File: config.mk
export PLATFORM = asap7
export DESIGN_NAME = uart_rx_multi
export DESIGN_NICKNAME = d
export VERILOG_FILES = /design/src/rtl/uart_pkg.sv /design/src/rtl/uart_rx_fifo.sv /design/src/rtl/uart_rx_multi.sv
export SDC_FILE = /design/constraint.sdc
export NUM_CORES = 1
export LEC_CHECK = 0
export ABC_CLOCK_PERIOD_IN_PS = 366
export BUFFER_PORTS_ARGS = -buffer_cell BUFx2_ASAP7_75t_R
export CAP_MARGIN = 25
export CORE_MARGIN = 2
export CORE_UTILIZATION = 62
export CORNER = TC
export DETAILED_ROUTE_END_ITERATION = 7
export GPL_TIMING_DRIVEN = 0
export PLACE_DENSITY = 0.87
export SLEW_MARGIN = 5
export SYNTH_ARGS = -nofsm -noshare
export SYNTH_HDL_FRONTEND = slang
export SYNTH_SLANG_ARGS = --single-unit
File: constraint.sdc
# times in ps, capacitances in fF
create_clock -name clk -period 366 [get_ports clk]
set_input_delay 36.6 -clock clk [delete_from_list [all_inputs] [get_ports clk]]
set_output_delay 36.6 -clock clk [all_outputs]
set_load 2 [all_outputs]
File: src/rtl/uart_pkg.sv
// Shared UART definitions: parity mode, receiver state encoding, and the
// elaboration-time NCO increment calculation also used by the transmitter.
package uart_pkg;

  typedef enum logic [1:0] {
    PAR_NONE,
    PAR_EVEN,
    PAR_ODD
  } parity_e;

  typedef enum logic [2:0] {
    RX_IDLE,
    RX_START,
    RX_DATA,
    RX_PARITY,
    RX_STOP,
    RX_WAIT_HIGH
  } uart_rx_state_e;

  // round(2^width * oversample * baud / clk_freq); the real-to-integer cast rounds to nearest
  function automatic longint nco_incr(real clk_freq, real baud, int oversample, int width);
    real r;
    r = (2.0 ** width) * real'(oversample) * baud / clk_freq;
    return longint'(r);
  endfunction

  function automatic logic maj3(logic [2:0] s);
    return (s[0] & s[1]) | (s[0] & s[2]) | (s[1] & s[2]);
  endfunction

endpackage

File: src/rtl/uart_rx_fifo.sv
// First-word-fall-through receive FIFO; extra pointer MSB distinguishes full from empty.
module uart_rx_fifo #(
  parameter int WIDTH = 8,
  parameter int DEPTH = 4
) (
  input  logic             clk,
  input  logic             rst,
  input  logic             push_i,
  input  logic [WIDTH-1:0] wdata_i,
  output logic             full_o,
  input  logic             pop_i,
  output logic             empty_o,
  output logic [WIDTH-1:0] head_o
);

  localparam int AW = $clog2(DEPTH);

  logic [WIDTH-1:0] mem_q [DEPTH];
  logic [AW:0]      wr_q;
  logic [AW:0]      rd_q;
  logic             do_push;
  logic             do_pop;

  assign empty_o = (wr_q == rd_q);
  assign full_o  = (wr_q[AW] != rd_q[AW]) && (wr_q[AW-1:0] == rd_q[AW-1:0]);
  assign do_pop  = pop_i && !empty_o;
  // A simultaneous pop frees the slot the push needs
  assign do_push = push_i && (!full_o || do_pop);
  assign head_o  = mem_q[rd_q[AW-1:0]];

  always_ff @(posedge clk or posedge rst) begin
    if (rst) begin
      wr_q <= '0;
      rd_q <= '0;
    end else begin
      if (do_push) wr_q <= wr_q + 1'b1;
      if (do_pop)  rd_q <= rd_q + 1'b1;
    end
  end

  always_ff @(posedge clk) begin
    if (do_push) mem_q[wr_q[AW-1:0]] <= wdata_i;
  end

endmodule

File: src/rtl/uart_rx_multi.sv
// Oversampling UART receiver with majority-vote sampling and a FWFT word FIFO.
// Optional feature: define UART_RX_BREAK_DET_EN to add the break_det output.
module uart_rx_multi
  import uart_pkg::*;
#(
  parameter real     CLK_FREQ   = 100.0e6,
  parameter int      BAUD_RATE  = 115200,
  parameter int      NCO_WIDTH  = 16,
  parameter int      OVERSAMPLE = 16,
  parameter int      DATA_BITS  = 8,
  parameter parity_e PARITY     = PAR_NONE,
  parameter int      STOP_BITS  = 1,
  parameter int      FIFO_DEPTH = 4
) (
  input  logic                 clk,
  input  logic                 rst,
  input  logic                 uart_rx,
  output logic [DATA_BITS-1:0] rdata,
  output logic                 rvalid,
  input  logic                 rready,
  output logic                 frame_err,
  output logic                 parity_err,
  output logic                 overrun_err,
`ifdef UART_RX_BREAK_DET_EN
  output logic                 break_det,
`endif
  output logic                 busy
);

  localparam longint NCO_INCR = nco_incr(CLK_FREQ, real'(BAUD_RATE), OVERSAMPLE, NCO_WIDTH);
  localparam logic [NCO_WIDTH-1:0] INCR_V = NCO_WIDTH'(NCO_INCR);
  localparam int CNT_W = $clog2(OVERSAMPLE);
  localparam logic [CNT_W-1:0] LAST_TICK = CNT_W'(OVERSAMPLE - 1);
  localparam logic [CNT_W-1:0] HALF_M1   = CNT_W'(OVERSAMPLE / 2 - 1);
  localparam logic [CNT_W-1:0] CNT_ONE   = CNT_W'(1);
  localparam logic [3:0] LAST_DATA = 4'(DATA_BITS - 1);
  localparam logic [3:0] LAST_STOP = 4'(STOP_BITS - 1);

  localparam logic [2:0] S_IDLE      = RX_IDLE;
  localparam logic [2:0] S_START     = RX_START;
  localparam logic [2:0] S_DATA      = RX_DATA;
  localparam logic [2:0] S_PARITY    = RX_PARITY;
  localparam logic [2:0] S_STOP      = RX_STOP;
  localparam logic [2:0] S_WAIT_HIGH = RX_WAIT_HIGH;

  if (NCO_INCR < 1 || NCO_INCR >= (longint'(1) << NCO_WIDTH)) begin : g_bad_incr
    $error("uart_rx_multi: NCO increment out of range for this clock/baud");
  end
  if (OVERSAMPLE != 8 && OVERSAMPLE != 16) begin : g_bad_os
    $error("uart_rx_multi: OVERSAMPLE must be 8 or 16");
  end

  (* ASYNC_REG = "TRUE" *) logic sync1_q;
  (* ASYNC_REG = "TRUE" *) logic sync2_q;
  logic                 rx_s;
  logic [NCO_WIDTH-1:0] nco_q;
  logic [NCO_WIDTH:0]   nco_sum;
  logic                 tick;
  logic [2:0]           hist_q;
  logic                 vote;

  logic [2:0]           state_q, state_d;
  logic [CNT_W-1:0]     cnt_q, cnt_d;
  logic [3:0]           bit_q, bit_d;
  logic [DATA_BITS-1:0] word_q;
  logic                 par_q;
  logic                 stop1_q;
  logic                 at_sample;
  logic                 first_stop, brk_cond, fe_cond, pe_cond;

  logic frame_q, frame_d, parity_q, parity_d, overrun_q, overrun_d;
`ifdef UART_RX_BREAK_DET_EN
  logic break_q, break_d;
`endif

  logic                 push, pop, fifo_full, fifo_empty;
  logic [DATA_BITS-1:0] fifo_head;

  assign rx_s    = sync2_q;
  assign nco_sum = {1'b0, nco_q} + {1'b0, INCR_V};
  assign tick    = nco_sum[NCO_WIDTH];
  assign vote    = maj3(hist_q);

  always_ff @(posedge clk or posedge rst) begin
    if (rst) begin
      sync1_q <= 1'b1;
      sync2_q <= 1'b1;
      nco_q   <= '0;
      hist_q  <= 3'b111;
    end else begin
      sync1_q <= uart_rx;
      sync2_q <= sync1_q;
      nco_q   <= nco_sum[NCO_WIDTH-1:0];
      if (tick) hist_q <= {hist_q[1:0], rx_s};
    end
  end

  assign at_sample  = (cnt_q == LAST_TICK);
  assign first_stop = (bit_q == 4'd0) ? vote : stop1_q;
  assign fe_cond    = !vote || !first_stop;
  // Break: every bit from data through the first stop sample read as 0
  assign brk_cond   = (word_q == '0) && ((PARITY == PAR_NONE) || !par_q) && !first_stop;
  assign pe_cond    = (PARITY != PAR_NONE) && ((^word_q ^ par_q) != (PARITY == PAR_ODD));

  always_comb begin
    state_d   = state_q;
    cnt_d     = cnt_q;
    bit_d     = bit_q;
    frame_d   = 1'b0;
    parity_d  = 1'b0;
    overrun_d = 1'b0;
`ifdef UART_RX_BREAK_DET_EN
    break_d   = 1'b0;
`endif
    push      = 1'b0;
    if (tick) begin
      case (state_q)
        S_IDLE: begin
          if (hist_q[0] && !rx_s) begin
            state_d = S_START;
            cnt_d   = CNT_ONE;
          end
        end
        S_START: begin
          if (rx_s) begin
            state_d = S_IDLE;
          end else if (cnt_q == HALF_M1) begin
            state_d = S_DATA;
            cnt_d   = '0;
            bit_d   = 4'd0;
          end else begin
            cnt_d = cnt_q + 1'b1;
          end
        end
        S_DATA: begin
          cnt_d = cnt_q + 1'b1;
          if (at_sample) begin
            bit_d = bit_q + 1'b1;
            if (bit_q == LAST_DATA) begin
              bit_d   = 4'd0;
              state_d = (PARITY == PAR_NONE) ? S_STOP : S_PARITY;
            end
          end
        end
        S_PARITY: begin
          cnt_d = cnt_q + 1'b1;
          if (at_sample) state_d = S_STOP;
        end
        S_STOP: begin
          cnt_d = cnt_q + 1'b1;
          if (at_sample) begin
            if (bit_q != LAST_STOP) begin
              bit_d = bit_q + 1'b1;
            end else begin
              state_d = (vote && !brk_cond) ? S_IDLE : S_WAIT_HIGH;
`ifdef UART_RX_BREAK_DET_EN
              if (brk_cond) break_d = 1'b1;
              else
`endif
              if (fe_cond) frame_d = 1'b1;
              else if (pe_cond) parity_d = 1'b1;
              else if (fifo_full && !pop) overrun_d = 1'b1;
              else push = 1'b1;
            end
          end
        end
        S_WAIT_HIGH: begin
          if (rx_s) state_d = S_IDLE;
        end
        default: state_d = S_IDLE;
      endcase
    end
  end

  always_ff @(posedge clk or posedge rst) begin
    if (rst) begin
      state_q   <= S_IDLE;
      cnt_q     <= '0;
      bit_q     <= 4'd0;
      frame_q   <= 1'b0;
      parity_q  <= 1'b0;
      overrun_q <= 1'b0;
`ifdef UART_RX_BREAK_DET_EN
      break_q   <= 1'b0;
`endif
    end else begin
      state_q   <= state_d;
      cnt_q     <= cnt_d;
      bit_q     <= bit_d;
      frame_q   <= frame_d;
      parity_q  <= parity_d;
      overrun_q <= overrun_d;
`ifdef UART_RX_BREAK_DET_EN
      break_q   <= break_d;
`endif
    end
  end

  always_ff @(posedge clk) begin
    if (tick && at_sample) begin
      if (state_q == S_DATA)   word_q <= {vote, word_q[DATA_BITS-1:1]};
      if (state_q == S_PARITY) par_q  <= vote;
      if (state_q == S_STOP && bit_q == 4'd0) stop1_q <= vote;
    end
  end

  assign pop = rvalid && rready;

  uart_rx_fifo #(
    .WIDTH (DATA_BITS),
    .DEPTH (FIFO_DEPTH)
  ) u_fifo (
    .clk     (clk),
    .rst     (rst),
    .push_i  (push),
    .wdata_i (word_q),
    .full_o  (fifo_full),
    .pop_i   (pop),
    .empty_o (fifo_empty),
    .head_o  (fifo_head)
  );

  assign rvalid      = !fifo_empty;
  assign rdata       = rvalid ? fifo_head : '0;
  assign frame_err   = frame_q;
  assign parity_err  = parity_q;
  assign overrun_err = overrun_q;
`ifdef UART_RX_BREAK_DET_EN
  assign break_det   = break_q;
`endif
  assign busy        = (state_q != S_IDLE);

endmodule

==> impl_metrics.toml <==
[die]
fp.dieH_um = 13.88
placementRows = 36
coreArea_sq_um = 95.53
start_util_pct = 63.39
die_area_sq_um = 192.7
io_pins = 17
die_x_um = 13.88

[logic_synthesis]
yosys_warnings = 1
ys_seq_area_share_pct = 42.91
yosys_register_bits = 78
ys.flop_type = "DFFHQNx1"
netlist_top_cells_count = "AND3x1, AOI21x1, DFFHQNx1, DFFASRHQNx1, INVx1"
synth_area_sq_um = 60.55
netlist_instances = 416
avgSynthCellArea_sq_um = 0.1456
synth.area.top_cells = "DFFASRHQNx1, DFFHQNx1, AOI21x1"
yosys.area.top_type = "DFFASRHQNx1"
async_flop_share_pct = 47.44
synth.top_cell.area_share_pct = 23.16
synth.distinct_cells = 38

[global_routing]
grt_max_degree = 16
gr-total-overflow = 0
grt_pass1_wl_um = 1705
grt_util_all_layers_pct = 6.453
grt_pass1_vias = 3655

[power_and_ir_drop]
power_density_mw_per_mm2 = 7977
vdd_drop_max_uv = 4713
power_leakage_nw = 59.44

[detailed_routing]
drc = 0
drt_iter0_drc = 67
ant_nets = 0
firstDrtPassIters = 3
wirelength_um = 1004
via_per_inst = 7.014
avgRoutedWirePerCell_um = 1.786
via_count = 3942

[job]
drv_cap = 0

[worst_setup_path]
end_kind = "output pin"
worstPathArrival_ps = 316
slowest_stage = "DFFASRHQNx1"
crit_path_frequent_cell = "BUFx2"
max_stage_delay_ps = 95
rr_worst_depth = 7
crit_chain = "XOR2x2, OR3x1, BUFx2, OA21x2, BUFx2"
reg2reg_from = "cnt_q[1]"
cp.required_ps = 329
crit_fanout = 10
regToRegEndpoint = "u_fifo.mem_q[1][0]"
worst-r2r-setup-slack_ps = 43
crit_path_start_kind = "flip-flop"
criticalPathCategory = "flip-flop to output pin"

[clocking]
cts_hold_repair.buffers = 5
ctsLongestPathBuffers = 2
cts_root_buf = "BUFx2"
cts_sinks = 78
post-cts-setup-buffers = 0
clk_pin_slew_ps = 42
cts_tree = "built"
numCtsBuffers = 9
clk_latency_ps = 66
post_cts_resized = 0
h-tree-depth = 3

[run_status]
outcome = "completed"

[final_layout]
synthToLayoutAreaGrowth_pct = 11.24
fillCellCount = 490
utilization_pct = 70.51
insertedDiodeCount = 0
layout.nets = 489
post-route-cell-area_sq_um = 67.36
final_layout_size_suffix_gt1_share_pct = 34.08

[min_path]
hold_class = "input pin to asynchronous set/reset pin"

[sta]
rsz0062_at_grt = "no"
max_freq_ghz = 2.837
final_max_slew_viol_count = 0
setup_tns_ps = 0
relSlewSlack_pct = 65.58
whs_ps = 3.371
tightestPinTransition_ps = 110.1
fin_crit_ps = 352.5
setup_viol = 0
fin_crit_sh_pct = 96.32
hold_viol = 0
skew_ps = 6.647

[placement]
routabilityCongestion = 0.5606
io_buffers = 15
dpl.hpwl_um = 743.3
placed_area_sq_um = 65.67
## stage by stage
stage | instances | power [mW] | setup WS, ps
after floorplan | 452 | 0.3720 | 69.65
after global placement | 539 | 0.4098 | 51.48
after detailed placement | 541 | 0.4127 | 48.78
after CTS | 562 | 0.5396 | 9.585
after global routing | 562 | 0.5546 | 0.9810
final | 562 | 0.5374 | 13.47
## layout by cell type, fill, tap and decap left out, types with 2 or more instances in the layout
master | synthesis | final
NAND2x1 | 25 | 25
DFFHQNx1 | 41 | 41
AND5x1 | 2 | 2
NAND2x2 | 2 | 2
OR3x1 | 12 | 12
AO21x1 | 8 | 8
NAND3x1 | 7 | 7
OA211x2 | 19 | 19
AND2x2 | 22 | 22
AND3x1 | 41 | 41
BUFx3 | 3 | 3
AND5x2 | 4 | 4
INVx1 | 37 | 37
OR2x2 | 2 | 2
DFFASRHQNx1 | 37 | 37
OA21x2 | 31 | 31
OAI22x1 | 3 | 3
AO32x1 | 2 | 2
XOR2x2 | 9 | 9
INVx3 | 0 | 2
OAI21x1 | 5 | 5
OR4x1 | 4 | 4
INVx5 | 0 | 4
AND4x1 | 5 | 5
BUFx4f | 2 | 3
BUFx2 | 16 | 45
NOR2x1 | 8 | 8
XNOR2x2 | 9 | 9
TIEHIx1 | 1 | 37
AOI21x1 | 41 | 41
BUFx6f | 6 | 7
OR5x1 | 3 | 3
AO31x2 | 2 | 2
## cell families after synthesis
kind of cell	after synthesis	share of synthesized area [%]
xor gates and xnor gates	19	5.057
other	2	0.1445
and+or+nand+nor	138	23.12
DFF	78	42.91
AOI/OAI and AO/OA	115	21.91
buffers and inverters	64	6.863
## registers in the layout (all words and copies together) (netlist names), 3 cells and up
register	flops
u_fifo.wr_q	3
state_q	3
nco_q	13
u_fifo.mem_q	32
cnt_q	4
hist_q	3
word_q	8
bit_q	4
u_fifo.rd_q	3
## power breakdown
group,internal (mW),switching [mW]
logic,0.0925,0.0802
registers,0.222,0.00781
clock network,0.0391,0.0959
## worst max-delay path: cells and delay by family (launching register included)
family	cells	cell delay (ps)
AND/OR/NAND/NOR	1	32
buffers and inverters	2	54
flip-flops	1	95
AO/OA/AOI/OAI	1	24
XOR/XNOR	1	44
## area by class of cell
class	count	area (sq um)	share of cell area [%]
multi-input cells	272	30.33	45.02
tie cells	38	1.662	2.468
clock inverters	6	0.5540	0.8225
repair buffers	22	1.808	2.684
well taps	72	2.100	3.117
clock buffers	10	0.7727	1.147
flip-flops and latches	78	25.98	38.57
plain buffers	27	2.537	3.766
inverters	37	1.618	2.403
## how the worst max path moves through the flow
stage | slack, ps | end | from
after floorplan | 70 | u_fifo.mem_q[1][0] | nco_q[8]
after global placement | 51 | u_fifo.mem_q[1][3] | cnt_q[1]
after detailed placement | 49 | u_fifo.mem_q[1][2] | cnt_q[1]
after CTS | 10 | rdata[7] | u_fifo.rd_q[0]
after global routing | 1 | rdata[5] | u_fifo.rd_q[0]
final | 13 | rdata[7] | u_fifo.rd_q[0]
## per-layer routing
metal | part of all wire [%] | wire (um) | global-route usage [%] | vias to the layer above
M7 | 0 | 0 | 0 | -
M6 | 0 | 0 | 0 | 0
M5 | 1.4 | 14 | 1.601 | 0
M4 | 8.6 | 86 | 1.381 | 17
M3 | 51 | 512 | 13.59 | 209
M2 | 39 | 391 | 14.64 | 2180
M1 | - | - | - | 1536
(Power assumes the default switching activity.)
